[src/rtl/id_ex_pipe_reg_if.sv]
// ID -> ID/EX -> EX bundle: decode-side inputs, EX-side registered outputs and the
// stage handshake. "master" drives the decode fields and EX acceptance, "slave" is the register.
interface id_ex_pipe_reg_if #(
  parameter int unsigned XLEN   = 64,
  parameter int unsigned IMM_W  = 32,
  parameter int unsigned RA_W   = 5,
  parameter int unsigned ALUC_W = 10
);
  logic              in_valid;
  logic              in_ready;
  logic              out_valid;
  logic              out_ready;
  logic              flush;

  logic [XLEN-1:0]   pc_in;
  logic [XLEN-1:0]   read_data1_in;
  logic [XLEN-1:0]   read_data2_in;
  logic [IMM_W-1:0]  imm_val_in;
  logic [RA_W-1:0]   write_reg_in;
  logic [RA_W-1:0]   rs1_in;
  logic [RA_W-1:0]   rs2_in;
  logic [ALUC_W-1:0] alu_control_in;
  logic [1:0]        alu_op_in;
  logic              alusrc_in;
  logic              branch_in;
  logic              memwrite_in;
  logic              memread_in;
  logic              memtoreg_in;
  logic              regwrite_in;

  logic [XLEN-1:0]   pc_out;
  logic [XLEN-1:0]   read_data1_out;
  logic [XLEN-1:0]   read_data2_out;
  logic [XLEN-1:0]   imm_val_out;
  logic [RA_W-1:0]   write_reg_out;
  logic [RA_W-1:0]   rs1_out;
  logic [RA_W-1:0]   rs2_out;
  logic [ALUC_W-1:0] alu_control_out;
  logic [1:0]        alu_op_out;
  logic              alusrc_out;
  logic              branch_out;
  logic              memwrite_out;
  logic              memread_out;
  logic              memtoreg_out;
  logic              regwrite_out;

  logic              hazard_stall;
  logic [31:0]       bubble_cnt;

  modport master (
    output in_valid, out_ready, flush,
    output pc_in, read_data1_in, read_data2_in, imm_val_in,
    output write_reg_in, rs1_in, rs2_in, alu_control_in, alu_op_in,
    output alusrc_in, branch_in, memwrite_in, memread_in, memtoreg_in, regwrite_in,
    input  in_ready, out_valid, hazard_stall, bubble_cnt,
    input  pc_out, read_data1_out, read_data2_out, imm_val_out,
    input  write_reg_out, rs1_out, rs2_out, alu_control_out, alu_op_out,
    input  alusrc_out, branch_out, memwrite_out, memread_out, memtoreg_out, regwrite_out
  );

  modport slave (
    input  in_valid, out_ready, flush,
    input  pc_in, read_data1_in, read_data2_in, imm_val_in,
    input  write_reg_in, rs1_in, rs2_in, alu_control_in, alu_op_in,
    input  alusrc_in, branch_in, memwrite_in, memread_in, memtoreg_in, regwrite_in,
    output in_ready, out_valid, hazard_stall, bubble_cnt,
    output pc_out, read_data1_out, read_data2_out, imm_val_out,
    output write_reg_out, rs1_out, rs2_out, alu_control_out, alu_op_out,
    output alusrc_out, branch_out, memwrite_out, memread_out, memtoreg_out, regwrite_out
  );
endinterface

[src/rtl/id_ex_pipe_reg.sv]
// ID/EX pipeline register with load-use bubble insertion, flush squash and EX backpressure.
// Define ID_EX_PERF_CNT_EN to build the bubble counter; otherwise bubble_cnt is tied to 0.
module id_ex_pipe_reg #(
  parameter int unsigned XLEN   = 64,
  parameter int unsigned IMM_W  = 32,
  parameter int unsigned RA_W   = 5,
  parameter int unsigned ALUC_W = 10
) (
  input logic             clk,
  input logic             rst,
  id_ex_pipe_reg_if.slave bus
);

  typedef struct packed {
    logic       alusrc;
    logic       branch;
    logic       memwrite;
    logic       memread;
    logic       memtoreg;
    logic       regwrite;
    logic [1:0] alu_op;
  } ctrl_t;

  logic              valid_q;
  ctrl_t             ctrl_q;
  ctrl_t             ctrl_in;
  logic [XLEN-1:0]   pc_q;
  logic [XLEN-1:0]   rd1_q;
  logic [XLEN-1:0]   rd2_q;
  logic [XLEN-1:0]   imm_q;
  logic [RA_W-1:0]   wr_q;
  logic [RA_W-1:0]   rs1_q;
  logic [RA_W-1:0]   rs2_q;
  logic [ALUC_W-1:0] aluc_q;

  logic              advance;
  logic              hazard;
  logic [XLEN-1:0]   imm_ext;

  always_comb begin
    advance = bus.out_ready | ~valid_q;
    // A write_reg of 0 never matches, so x0 sources cannot stall.
    hazard  = bus.in_valid & valid_q & ctrl_q.memread & (wr_q != '0) &
              ((wr_q == bus.rs1_in) | (wr_q == bus.rs2_in));
    imm_ext = XLEN'($signed(bus.imm_val_in));
    ctrl_in = '{alusrc:   bus.alusrc_in,
                branch:   bus.branch_in,
                memwrite: bus.memwrite_in,
                memread:  bus.memread_in,
                memtoreg: bus.memtoreg_in,
                regwrite: bus.regwrite_in,
                alu_op:   bus.alu_op_in};
  end

  always_ff @(posedge clk or negedge rst) begin
    if (!rst) begin
      valid_q <= 1'b0;
      ctrl_q  <= '0;
      pc_q    <= '0;
      rd1_q   <= '0;
      rd2_q   <= '0;
      imm_q   <= '0;
      wr_q    <= '0;
      rs1_q   <= '0;
      rs2_q   <= '0;
      aluc_q  <= '0;
    end else if (bus.flush) begin
      valid_q <= 1'b0;
      ctrl_q  <= '0;
    end else if (advance) begin
      // Bubble and empty-slot cases both clear control but keep the datapath fields.
      if (hazard || !bus.in_valid) begin
        valid_q <= 1'b0;
        ctrl_q  <= '0;
      end else begin
        valid_q <= 1'b1;
        ctrl_q  <= ctrl_in;
        pc_q    <= bus.pc_in;
        rd1_q   <= bus.read_data1_in;
        rd2_q   <= bus.read_data2_in;
        imm_q   <= imm_ext;
        wr_q    <= bus.write_reg_in;
        rs1_q   <= bus.rs1_in;
        rs2_q   <= bus.rs2_in;
        aluc_q  <= bus.alu_control_in;
      end
    end
  end

`ifdef ID_EX_PERF_CNT_EN
  logic [31:0] bubble_q;

  always_ff @(posedge clk or negedge rst) begin
    if (!rst) begin
      bubble_q <= '0;
    end else if (!bus.flush && advance && hazard) begin
      bubble_q <= bubble_q + 32'd1;
    end
  end

  assign bus.bubble_cnt = bubble_q;
`else
  assign bus.bubble_cnt = '0;
`endif

  assign bus.in_ready        = advance & ~hazard & ~bus.flush;
  assign bus.hazard_stall    = hazard;
  assign bus.out_valid       = valid_q;
  assign bus.pc_out          = pc_q;
  assign bus.read_data1_out  = rd1_q;
  assign bus.read_data2_out  = rd2_q;
  assign bus.imm_val_out     = imm_q;
  assign bus.write_reg_out   = wr_q;
  assign bus.rs1_out         = rs1_q;
  assign bus.rs2_out         = rs2_q;
  assign bus.alu_control_out = aluc_q;
  assign bus.alu_op_out      = ctrl_q.alu_op;
  assign bus.alusrc_out      = ctrl_q.alusrc;
  assign bus.branch_out      = ctrl_q.branch;
  assign bus.memwrite_out    = ctrl_q.memwrite;
  assign bus.memread_out     = ctrl_q.memread;
  assign bus.memtoreg_out    = ctrl_q.memtoreg;
  assign bus.regwrite_out    = ctrl_q.regwrite;

endmodule

[src/flat_wrapper.sv]
// flat-port wrapper written by rule: the top's interface ports become plain ports
module id_ex_pipe_reg_flat 
#(
  parameter int unsigned XLEN   = 64,
  parameter int unsigned IMM_W  = 32,
  parameter int unsigned RA_W   = 5,
  parameter int unsigned ALUC_W = 10
)
  (clk, rst, bus_in_valid, bus_out_ready, bus_flush, bus_pc_in, bus_read_data1_in, bus_read_data2_in, bus_imm_val_in, bus_write_reg_in, bus_rs1_in, bus_rs2_in, bus_alu_control_in, bus_alu_op_in, bus_alusrc_in, bus_branch_in, bus_memwrite_in, bus_memread_in, bus_memtoreg_in, bus_regwrite_in, bus_in_ready, bus_out_valid, bus_hazard_stall, bus_bubble_cnt, bus_pc_out, bus_read_data1_out, bus_read_data2_out, bus_imm_val_out, bus_write_reg_out, bus_rs1_out, bus_rs2_out, bus_alu_control_out, bus_alu_op_out, bus_alusrc_out, bus_branch_out, bus_memwrite_out, bus_memread_out, bus_memtoreg_out, bus_regwrite_out);
  id_ex_pipe_reg_if #(.XLEN(XLEN), .IMM_W(IMM_W), .RA_W(RA_W), .ALUC_W(ALUC_W)) bus_i ();
  input logic clk;
  input logic rst;
  input wire logic [$bits(bus_i.in_valid)-1:0] bus_in_valid;
  input wire logic [$bits(bus_i.out_ready)-1:0] bus_out_ready;
  input wire logic [$bits(bus_i.flush)-1:0] bus_flush;
  input wire logic [$bits(bus_i.pc_in)-1:0] bus_pc_in;
  input wire logic [$bits(bus_i.read_data1_in)-1:0] bus_read_data1_in;
  input wire logic [$bits(bus_i.read_data2_in)-1:0] bus_read_data2_in;
  input wire logic [$bits(bus_i.imm_val_in)-1:0] bus_imm_val_in;
  input wire logic [$bits(bus_i.write_reg_in)-1:0] bus_write_reg_in;
  input wire logic [$bits(bus_i.rs1_in)-1:0] bus_rs1_in;
  input wire logic [$bits(bus_i.rs2_in)-1:0] bus_rs2_in;
  input wire logic [$bits(bus_i.alu_control_in)-1:0] bus_alu_control_in;
  input wire logic [$bits(bus_i.alu_op_in)-1:0] bus_alu_op_in;
  input wire logic [$bits(bus_i.alusrc_in)-1:0] bus_alusrc_in;
  input wire logic [$bits(bus_i.branch_in)-1:0] bus_branch_in;
  input wire logic [$bits(bus_i.memwrite_in)-1:0] bus_memwrite_in;
  input wire logic [$bits(bus_i.memread_in)-1:0] bus_memread_in;
  input wire logic [$bits(bus_i.memtoreg_in)-1:0] bus_memtoreg_in;
  input wire logic [$bits(bus_i.regwrite_in)-1:0] bus_regwrite_in;
  output wire logic [$bits(bus_i.in_ready)-1:0] bus_in_ready;
  output wire logic [$bits(bus_i.out_valid)-1:0] bus_out_valid;
  output wire logic [$bits(bus_i.hazard_stall)-1:0] bus_hazard_stall;
  output wire logic [$bits(bus_i.bubble_cnt)-1:0] bus_bubble_cnt;
  output wire logic [$bits(bus_i.pc_out)-1:0] bus_pc_out;
  output wire logic [$bits(bus_i.read_data1_out)-1:0] bus_read_data1_out;
  output wire logic [$bits(bus_i.read_data2_out)-1:0] bus_read_data2_out;
  output wire logic [$bits(bus_i.imm_val_out)-1:0] bus_imm_val_out;
  output wire logic [$bits(bus_i.write_reg_out)-1:0] bus_write_reg_out;
  output wire logic [$bits(bus_i.rs1_out)-1:0] bus_rs1_out;
  output wire logic [$bits(bus_i.rs2_out)-1:0] bus_rs2_out;
  output wire logic [$bits(bus_i.alu_control_out)-1:0] bus_alu_control_out;
  output wire logic [$bits(bus_i.alu_op_out)-1:0] bus_alu_op_out;
  output wire logic [$bits(bus_i.alusrc_out)-1:0] bus_alusrc_out;
  output wire logic [$bits(bus_i.branch_out)-1:0] bus_branch_out;
  output wire logic [$bits(bus_i.memwrite_out)-1:0] bus_memwrite_out;
  output wire logic [$bits(bus_i.memread_out)-1:0] bus_memread_out;
  output wire logic [$bits(bus_i.memtoreg_out)-1:0] bus_memtoreg_out;
  output wire logic [$bits(bus_i.regwrite_out)-1:0] bus_regwrite_out;
  assign bus_i.in_valid = bus_in_valid;
  assign bus_i.out_ready = bus_out_ready;
  assign bus_i.flush = bus_flush;
  assign bus_i.pc_in = bus_pc_in;
  assign bus_i.read_data1_in = bus_read_data1_in;
  assign bus_i.read_data2_in = bus_read_data2_in;
  assign bus_i.imm_val_in = bus_imm_val_in;
  assign bus_i.write_reg_in = bus_write_reg_in;
  assign bus_i.rs1_in = bus_rs1_in;
  assign bus_i.rs2_in = bus_rs2_in;
  assign bus_i.alu_control_in = bus_alu_control_in;
  assign bus_i.alu_op_in = bus_alu_op_in;
  assign bus_i.alusrc_in = bus_alusrc_in;
  assign bus_i.branch_in = bus_branch_in;
  assign bus_i.memwrite_in = bus_memwrite_in;
  assign bus_i.memread_in = bus_memread_in;
  assign bus_i.memtoreg_in = bus_memtoreg_in;
  assign bus_i.regwrite_in = bus_regwrite_in;
  assign bus_in_ready = bus_i.in_ready;
  assign bus_out_valid = bus_i.out_valid;
  assign bus_hazard_stall = bus_i.hazard_stall;
  assign bus_bubble_cnt = bus_i.bubble_cnt;
  assign bus_pc_out = bus_i.pc_out;
  assign bus_read_data1_out = bus_i.read_data1_out;
  assign bus_read_data2_out = bus_i.read_data2_out;
  assign bus_imm_val_out = bus_i.imm_val_out;
  assign bus_write_reg_out = bus_i.write_reg_out;
  assign bus_rs1_out = bus_i.rs1_out;
  assign bus_rs2_out = bus_i.rs2_out;
  assign bus_alu_control_out = bus_i.alu_control_out;
  assign bus_alu_op_out = bus_i.alu_op_out;
  assign bus_alusrc_out = bus_i.alusrc_out;
  assign bus_branch_out = bus_i.branch_out;
  assign bus_memwrite_out = bus_i.memwrite_out;
  assign bus_memread_out = bus_i.memread_out;
  assign bus_memtoreg_out = bus_i.memtoreg_out;
  assign bus_regwrite_out = bus_i.regwrite_out;
  id_ex_pipe_reg #(.XLEN(XLEN), .IMM_W(IMM_W), .RA_W(RA_W), .ALUC_W(ALUC_W)) u_core (.clk(clk), .rst(rst), .bus(bus_i));
endmodule
[config.mk]
export PLATFORM = ihp-sg13g2
export DESIGN_NAME = id_ex_pipe_reg_flat
export DESIGN_NICKNAME = d
export VERILOG_FILES = /design/src/rtl/id_ex_pipe_reg_if.sv /design/src/rtl/id_ex_pipe_reg.sv /design/src/flat_wrapper.sv
export SDC_FILE = /design/constraint.sdc
export NUM_CORES = 1
export LEC_CHECK = 0
export ABC_AREA = 1
export BUFFER_PORTS_ARGS = -buffer_cell sg13g2_buf_2
export CAP_MARGIN = 20
export CORE_MARGIN = 25
export CORE_UTILIZATION = 49
export DETAILED_ROUTE_END_ITERATION = 7
export PLACE_DENSITY = 0.93
export SKIP_CTS_REPAIR_TIMING = 1
export SYNTH_ARGS = -nofsm -noshare
export SYNTH_HDL_FRONTEND = slang
export SYNTH_SLANG_ARGS = --single-unit
[constraint.sdc]
create_clock -name clk -period 1.5 [get_ports clk]
set_clock_uncertainty 0.15 [all_clocks]
set_input_delay 0.15 -clock clk [delete_from_list [all_inputs] [get_ports clk]]
set_output_delay 0.15 -clock clk [all_outputs]
set_load 0.01 [all_outputs]
==> results.md, run 1 <==
* I/O Pins at 586
* Max incr delay on CP at 0.26 ns
* LEAKAGE at 1.061 uW
* Status: complete, but fails checks
* Worst IR Drop VDD at 18840 uV
* Post-Synthesis Cells at 1241
* Crit path kind: register to register
* Root buffer cell: buf_8
* Period utilisation layout at 108.0%
* Commonest non-fill, non-tap cells in the layout: 619 x buf_2, 319 x nand2_1, 258 x dlygate4sd3_1
* Max-fanout violation count at 0
* Drt wl/cell at 43.15 um
* Initial antenna violation count at 0
* Area growth syn-to-layout at 57.83%
* Setup crit end kind: register
* Worst Hold Class: primary input to register
* # nets final at 2509
* Failing checks: negative setup slack
* Worst slew margin at 88.57%
* Fin. Hold Viols at 0
* Die Area at 0.06981 sq mm
* Worst path cell trace: xnor2_1 -> nand2_1 -> nor2_2 -> nand2_2 -> nand2_2 -> nand2_2 -> buf_8 -> buf_1 -> buf_1 -> nand4_1 -> nand2_1
* Maximum clock insertion buffer count at 3
* Endpoints failing setup at 113
* Fin crit period at 1.620 ns
* Largest area contributor in the netlist: dfrbpq_1
* Top-area cell type share of the netlist area at 56.20%
* Syn. warnings at 1
* Starting density of the core at 49.74%
* Area of the mapped netlist at 0.02249 sq mm
* Post-route ant nets at 0
* Core Region at 0.04521 sq mm
* CTS tree: done
* Tapcell count at 0
* Worst-Margin Slew at 0.2867 ns
* Vias at 15.79k
* Hpwl dp at 59.21 mm
* Num CTS Buffers at 42
* Crit path max fanout at 8
* Sink Count at 258
* Port buffer count at 553
* ANT cells at 0
* Row count at 56
* Post-synth cell types at 19
* Most common cell after layout, fill and taps aside: buf_2
* Fmax at 617.4 MHz
* Max cap viols at 0
* Total GRT Usage at 13.00%
* Crit path DAT at 1.62 ns
* Area after DPL at 0.02873 sq mm
* DRT iter0 DRCs at 2040
* Yosys reg bits at 258
* Clock latency at the later pin of the worst-skew pair at 0.31 ns
* Vias in the first global route at 12.14k
* H-tree Lvls at 3
* Avg Cell Area, Syn at 18.12 sq um
* Die height at 264.2 um
* Post-route cell area at 0.03549 sq mm
* Required time worst endpoint at 1.50 ns
* Grt ovf at 0
* DRT Pass-1 Iters at 6
* Wirelength, routed at 97.21 mm
* Global placer's final weighted congestion at 0.6223
* Post-synthesis sequential area ratio at 56.20%
* Final hold slack at 0.06938 ns
* RSZ-0062 raised after global routing: yes
* Setup WS pre-CTS at -0.1922 ns
* Fillers at 1352
* First-pass GRT wire length at 101.3 mm
* Final WS setup at -0.1197 ns
* Top post-synthesis cells by area: dfrbpq_1 56%, nand4_1 12%, nand2_1 10%, nand2_2 9.7%, buf_1 4.5%
* Clk slew on worst S/H paths at 0.03 ns
* Critical-path top delay cell: nand4_1
* Die width at 264.2 um
* Largest net degree at the start of global routing at 9
* Share of layout cells above drive strength 1 at 42.92%
* CP most frequent cell: nand2_2
* Slew Viols, Final at 0
* Drc violations at 0
* CP Launch Type: register
* PwrDens at 609.2 mW/mm^2
* Via/cell ratio at 7.010
area by class of cell:
type / count / area (sq um) / share of cell area [%]
repair buffers: 1109 / 12910 / 36.38
flip-flops and latches: 258 / 12650 / 35.64
multi-input cells: 801 / 7601 / 21.41
clock buffers: 50 / 2072 / 5.838
tie cells: 32 / 232.2 / 0.6543
inverters: 3 / 29.03 / 0.08179
report_power, final:
part,internal (uW),total [uW],switching [uW]
logic,1820,3800,1980
clock network,4400,6740,2340
registers,10500,11100,562
kinds of logic (layout without fill, tap and decap cells):
| logic type | count (synthesis) | count (layout) | synth area share [%] |
|---|---|---|---|
| other | 1 | 32 | 0.03227 |
| DFF | 258 | 258 | 56.20 |
| buffers and inverters | 181 | 1162 | 10.13 |
| xor gates and xnor gates | 10 | 10 | 0.6455 |
| and+or+nand+nor | 790 | 790 | 32.95 |
| AOI/OAI and AO/OA | 1 | 1 | 0.04034 |
worst max-delay path: cells and delay by family, from the launching register on:
family / cells / cell delay [ns]
xor+xnor: 1 / 0.11
buf+inv: 3 / 0.32
simple gates: 7 / 0.68
flops: 1 / 0.21
stage by stage:
stage	util (%)	instances	total power (uW)	TNS [ns]
final	78.50	2253	21620	-2.889
after global routing	78.50	2253	22020	-13.14
after CTS	68.13	1981	20570	-7.477
after detailed placement	63.55	1931	14050	-4.418
after global placement	63.50	1928	13890	0
after floorplan	-	1272	12250	0
state kept, by name, indices dropped and copies added (netlist names):
name,count
u_core.bus.out_valid,1
u_core.bus.branch_out,1
u_core.bus.alu_op_out,2
u_core.bus.memtoreg_out,1
u_core.bus.memread_out,1
u_core.bus.alu_control_out,10
u_core.bus.regwrite_out,1
u_core.bus.alusrc_out,1
u_core.bus.imm_val_out,32
u_core.bus.read_data2_out,64
u_core.bus.read_data1_out,64
u_core.bus.memwrite_out,1
u_core.bus.rs2_out,5
u_core.bus.rs1_out,5
u_core.bus.write_reg_out,5
u_core.bus.pc_out,64
worst paths after layout:
check | startpoint | endpoint | slack (ns) | cells past startpoint
max | u_core.bus.write_reg_out[0] | u_core.bus.read_data1_out[13] | -0.12 | 11
min | bus_flush | u_core.bus.imm_val_out[27] | 0.07 | 4
max reg2reg | u_core.bus.write_reg_out[0] | u_core.bus.read_data1_out[13] | -0.12 | 11
min reg2reg | u_core.bus.pc_out[28] | u_core.bus.pc_out[28] | 0.14 | 2
max in group asynchronous | rst | u_core.bus.read_data1_out[46] | 0.09 | 6
min in group asynchronous | rst | u_core.bus.pc_out[20] | 0.36 | 2
layer usage:
metal   global-route usage [%]  share of wire (%)  routed length (um)
Metal2                   35.62                 50               48550
Metal4                  0.7839                 16               15170
Metal5                       0               0.18                 174
Metal3                   17.63                 34               33310
Yosys cell counts, drive strengths merged:
master,instances
buf,178
nand2,523
xor2,3
xnor2,7
inv,3
nor2,4
a21oi,1
tielo,1
nor2b,2
nand4,257
nand3,2
nor3,2
dfrbpq,258
No activity file was read; power rests on OpenSTA's default activity.
==> run 2: changes to the inputs <==
==> constraint.sdc (replaced) <==
create_clock -name clk -period 1.5 [get_ports clk]
set_clock_uncertainty 0.15 [all_clocks]
set_input_delay 0.15 -clock clk [delete_from_list [all_inputs] [get_ports clk]]
set_output_delay 0.15 -clock clk [all_outputs]
set_load 0.02 [all_outputs]
==> results.md, run 2 (synthesis gave the netlist of run 1 again) <==
* Status: complete, but fails checks
* Failing checks: negative setup slack
* H-tree Lvls at 3
* RSZ-0062 raised after global routing: yes
* Switching Power at 5381 uW
* Fmax at 604.3 MHz
* Critical-path top delay cell: dfrbpq_2
* Area after DPL at 0.02867 sq mm
* Worst path cell trace: xnor2_1 -> nand2_1 -> nor2_1 -> nand2_1 -> nand2_2 -> nand2_2 -> buf_8 -> buf_8 -> buf_16 -> buf_16 -> buf_2 -> buf_8 -> nand4_1 -> nand2_1
* Wirelength, routed at 100.4 mm
* Initial antenna violation count at 0
* Final hold slack at 0.1092 ns
* Crit path kind: register to register
* CTS tree: done
* Worst path bufs/invs at 6
* WL Metal2 at 49.30 mm
* DRT Pass-1 Iters at 5
* Maximum clock insertion buffer count at 3
* R2R Setup Slk at -0.15 ns
* Sink Count at 258
* Max-fanout violation count at 0
* Reg2reg end: u_core.bus.read_data1_out[21]
* Worst Hold Class: primary input to register
* Grt ovf at 0
* Final WS setup at -0.1547 ns
* DRT iter0 DRCs at 2249
* Drc violations at 0
* Max incr delay on CP at 0.21 ns
* Seq pwr share at 50.1%
* Hold Crit Endpoint: u_core.bus.read_data2_out[53]
* I/O Pins at 586
* Die height at 264.2 um
* LEAKAGE at 1.014 uW
* Worst-Margin Slew at 0.3238 ns
* Die width at 264.2 um
* # nets final at 2521
* Fin. Hold Viols at 0
* Root buffer cell: buf_8
* Num CTS Buffers at 42
* Placed cells at 1932
* Crit path max fanout at 7
* Clk slew on worst S/H paths at 0.03 ns
* Period utilisation layout at 110.3%
* Largest net degree at the start of global routing at 9
* Share of layout cells above drive strength 1 at 43.53%
* Logic gate share of total power at 19.5%
* Tapcell count at 0
* CP Launch Type: register
* Row count at 56
* Post-route ant nets at 0
* Worst flop-to-flop path startpoint: u_core.bus.write_reg_out[4]
* Core Region at 0.04521 sq mm
* Hpwl dp at 58.78 mm
* Port buffer count at 553
* Setup crit end kind: register
* Commonest non-fill, non-tap cells in the layout: 594 x buf_2, 313 x nand2_1, 257 x nand4_1, 257 x dlygate4sd3_1, 253 x dfrbpq_1
* Die Area at 0.06981 sq mm
* First-pass GRT wire length at 103.3 mm
* WL Metal4 at 16.30 mm
* Most common cell after layout, fill and taps aside: buf_2
* Pint at 16790 uW
* Total GRT Usage at 13.27%
* Max cap viols at 0
* Required time worst endpoint at 1.53 ns
* Clock latency at the later pin of the worst-skew pair at 0.31 ns
* Sw frac at 24.27%
* Clock power share at 30.4%
* PwrDens at 598.9 mW/mm^2
* Global placer's final weighted congestion at 0.6263
* Drt wl/cell at 44.34 um
* Via/cell ratio at 7.098
* Starting density of the core at 49.74%
* Fillers at 1218
* Area growth syn-to-layout at 64.60%
* Slew Viols, Final at 0
* Worst slew margin at 87.08%
* Hold-critical path depth at 5
* WL Metal3 at 34.45 mm
* Crit path max-delay family: simple AND/OR/NAND/NOR gates
* Reg2Reg Depth at 14
* Crit path DAT at 1.68 ns
* Fin crit period at 1.655 ns
* ANT cells at 0
* Worst IR Drop VDD at 13170 uV
* Min-delay src: bus_in_valid
* Post-route cell area at 0.03702 sq mm
* Finished Layout Cells at 2265
* Vias in the first global route at 12.12k
* Endpoints failing setup at 188
* Vias at 16.08k
==> run 2: cell types whose count changed in the layout (fill, tap and decap cells not counted), sizes merged <==
cell         previous run  this run
dlygate4sd3           258       257
buf                   901       914
==> run 2: through the flow <==
stage | utilization, % | worst slack (ns) | TNS [ns] | total power [uW]
4_1_cts | 68.00 | -0.2593 | -22.77 | 21020
3_5_place_dp | 63.41 | -0.1412 | -18.46 | 14470
2_1_floorplan | - | 0.1061 | 0 | 12670
3_3_place_gp | 63.40 | -0.1337 | -19.47 | 14310
6_report | 81.87 | -0.1547 | -10.88 | 22170
5_1_grt | 81.87 | -0.2551 | -31.34 | 22570
==> run 2: metal layers <==
layer | vias up | track usage, % | share of wire (%)
Metal5 | - | 0 | 0.39
Metal4 | 61 | 1.257 | 16
Metal3 | 1749 | 17.38 | 34
Metal2 | 7863 | 36.67 | 49
Metal1 | 6403 | - | -
==> run 2: how the worst max path moves through the flow <==
stage                                            from                            end  slack (ns)  depth (start not counted)
after floorplan           u_core.bus.write_reg_out[3]     u_core.bus.imm_val_out[10]        0.11                         13
after global placement    u_core.bus.write_reg_out[0]  u_core.bus.read_data2_out[44]       -0.13                         12
after detailed placement  u_core.bus.write_reg_out[2]   u_core.bus.read_data2_out[2]       -0.14                         12
after CTS                 u_core.bus.write_reg_out[0]                   bus_in_ready       -0.26                         11
after global routing      u_core.bus.write_reg_out[4]  u_core.bus.read_data1_out[21]       -0.26                         14
final                     u_core.bus.write_reg_out[4]  u_core.bus.read_data1_out[21]       -0.15                         14
==> run 2: final cells by class <==
type	count	area, sq um	share of cell area (%)
clock buffers	50	2072	5.598
repair buffers	1121	14430	38.97
flip-flops and latches	258	12650	34.17
tie cells	32	232.2	0.6274
multi-input cells	801	7608	20.55
inverters	3	29.03	0.07843
==> run 2: worst min-delay path: stages <==
cell and delay [ns]:
buf_2 0.06, nor2b_2 0.10, buf_8 0.10, nand4_1 0.06, nand2_1 0.05
==> run 2: power by group through the flow <==
stage | registers, uW | clock network [uW] | logic [uW]
after floorplan | 11500 | 0 | 1140
after global placement | 11000 | 0 | 3320
after detailed placement | 11000 | 0 | 3430
after CTS | 11000 | 6540 | 3490
after global routing | 11200 | 6910 | 4510
final | 11100 | 6740 | 4320
==> run 3: changes to the inputs <==
--- a/config.mk
+++ b/config.mk
@@ -11,8 +11,9 @@
 export CORE_MARGIN = 25
 export CORE_UTILIZATION = 49
 export DETAILED_ROUTE_END_ITERATION = 7
-export PLACE_DENSITY = 0.93
+export PLACE_DENSITY = 0.82
 export SKIP_CTS_REPAIR_TIMING = 1
+export SKIP_LAST_GASP = 1
 export SYNTH_ARGS = -nofsm -noshare
 export SYNTH_HDL_FRONTEND = slang
 export SYNTH_SLANG_ARGS = --single-unit
==> results.md, run 3 (synthesis gave the netlist of run 1 again) <==
* Die Area at 0.06981 sq mm
* RSZ-0062 raised after global routing: yes
* Max cap viols at 0
* Logic gate share of total power at 19.7%
* Wirelength, routed at 93.36 mm
* Initial antenna violation count at 0
* Die height at 264.2 um
* Clk slew on worst S/H paths at 0.03 ns
* Most common cell after layout, fill and taps aside: buf_2
* Fin. Hold Viols at 0
* Tapcell count at 0
* ANT cells at 0
* H-tree Lvls at 3
* Failing checks: negative setup slack
* Drc violations at 0
* Clock power share at 30.2%
* Largest net degree at the start of global routing at 9
* Final WS setup at -0.2013 ns
* Worst path bufs/invs at 3
* Die width at 264.2 um
* Via/cell ratio at 6.724
* DRT Pass-1 Iters at 5
* Vias in the first global route at 11.77k
* Slew Viols, Final at 0
* Vias at 15.26k
* Crit path max fanout at 8
* Fin crit period at 1.701 ns
* Finished Layout Cells at 2269
* Port buffer count at 553
* Hpwl dp at 56.71 mm
* Starting density of the core at 49.74%
* Switching Power at 5217 uW
* Drt wl/cell at 41.15 um
* CP Launch Type: register
* Placed cells at 1924
* Endpoints failing setup at 216
* Required time worst endpoint at 1.52 ns
* Worst path cell trace: nor2b_1 -> nor2b_1 -> buf_4 -> buf_1 -> buf_1 -> nand4_1 -> nand2_1
* CTS tree: done
* Core Region at 0.04521 sq mm
* LEAKAGE at 1.009 uW
* Sink Count at 258
* # nets final at 2525
* Area after DPL at 0.02849 sq mm
* Fmax at 587.8 MHz
* Maximum clock insertion buffer count at 3
* Worst IR Drop VDD at 11890 uV
* Global placer's final weighted congestion at 0.6255
* Worst slew margin at 89.32%
* Clock latency at the later pin of the worst-skew pair at 0.30 ns
* I/O Pins at 586
* Max incr delay on CP at 0.22 ns
* Critical-path top delay cell: buf_1
* R2R Setup Slk at -0.20 ns
* First-pass GRT wire length at 95.93 mm
* Max-fanout violation count at 0
* Post-route ant nets at 0
* Commonest non-fill, non-tap cells in the layout: 603 x buf_2, 262 x nand2_1, 261 x nand2_2
* Pint at 16900 uW
* Sw frac at 23.59%
* Crit path DAT at 1.72 ns
* DRT iter0 DRCs at 1729
* Crit path max-delay family: buffers and inverters
* Root buffer cell: buf_8
* Status: complete, but fails checks
* Row count at 56
* Grt ovf at 0
* Period utilisation layout at 113.4%
* Area growth syn-to-layout at 64.19%
* Setup crit end kind: register
* Share of layout cells above drive strength 1 at 45.75%
* Core Util, Final at 81.66%
* Crit path kind: register to register
* Post-route cell area at 0.03692 sq mm
* PwrDens at 598.9 mW/mm^2
* Worst-Margin Slew at 0.2679 ns
* Num CTS Buffers at 42
* Total GRT Usage at 12.28%
* Worst Hold Class: primary input to register
* Seq pwr share at 50.1%
run 3: cell types whose count changed in the layout (fill, tap and decap cells not counted), sizes merged:
| cell | delta |
|---|---|
| buf | +3 |
| dlygate4sd3 | +1 |
run 3: worst paths after layout:
kind,to,depth (start not counted),start
max,u_core.bus.imm_val_out[30],7,u_core.bus.out_valid
min,u_core.bus.out_valid,5,bus_out_ready
max reg2reg,u_core.bus.imm_val_out[30],7,u_core.bus.out_valid
min reg2reg,u_core.bus.read_data2_out[57],2,u_core.bus.read_data2_out[57]
max in group asynchronous,u_core.bus.rs1_out[0],5,rst
min in group asynchronous,u_core.bus.pc_out[19],2,rst
run 3: per-layer routing:
layer	routed length [um]	track usage, %	up-vias	share of wire [%]
Metal2	48610	32.30	7504	52
Metal4	11200	0.6470	18	12
Metal3	33470	17.77	1328	36
Metal1	-	-	6407	-
Metal5	84	0	-	0.090
run 3: area by class of cell:
| cell class | instances | area [sq um] |
|---|---|---|
| repair buffers | 1125 | 14140 |
| flip-flops and latches | 258 | 12650 |
| fillers | 1272 | 8292 |
| multi-input cells | 801 | 7800 |
| clock buffers | 50 | 2072 |
| tie cells | 32 | 232.2 |
| inverters | 3 | 29.03 |
run 3: worst reg2reg max path: cells and delay by family (launching register included):
| family | cells | stage delay (ns) |
|---|---|---|
| and+or+nand+nor | 4 | 0.60 |
| DFF | 1 | 0.19 |
| buffers and inverters | 3 | 0.64 |
run 3: per-stage QoR:
| step | total power [uW] | setup TNS, ns | setup slack, ns | hold slack (ns) |
|---|---|---|---|---|
| after floorplan | 12670 | 0 | 0.1061 | 0.09701 |
| after global placement | 14270 | 0 | 0.03194 | 0.1236 |
| after detailed placement | 14380 | -2.349 | -0.1484 | 0.1271 |
| after CTS | 20880 | -3.586 | -0.3025 | -0.1548 |
| after global routing | 22590 | -32.45 | -0.2626 | 0.04012 |
| final | 22110 | -10.35 | -0.2013 | 0.07059 |
run 3: power by group through the flow:
stage | sequential (uW) | clock (uW) | combinational [uW]
after global placement | 11000 | 0 | 3260
after global routing | 11100 | 6900 | 4570
after CTS | 11000 | 6530 | 3370
after floorplan | 11500 | 0 | 1140
final | 11100 | 6680 | 4360
after detailed placement | 11000 | 0 | 3350
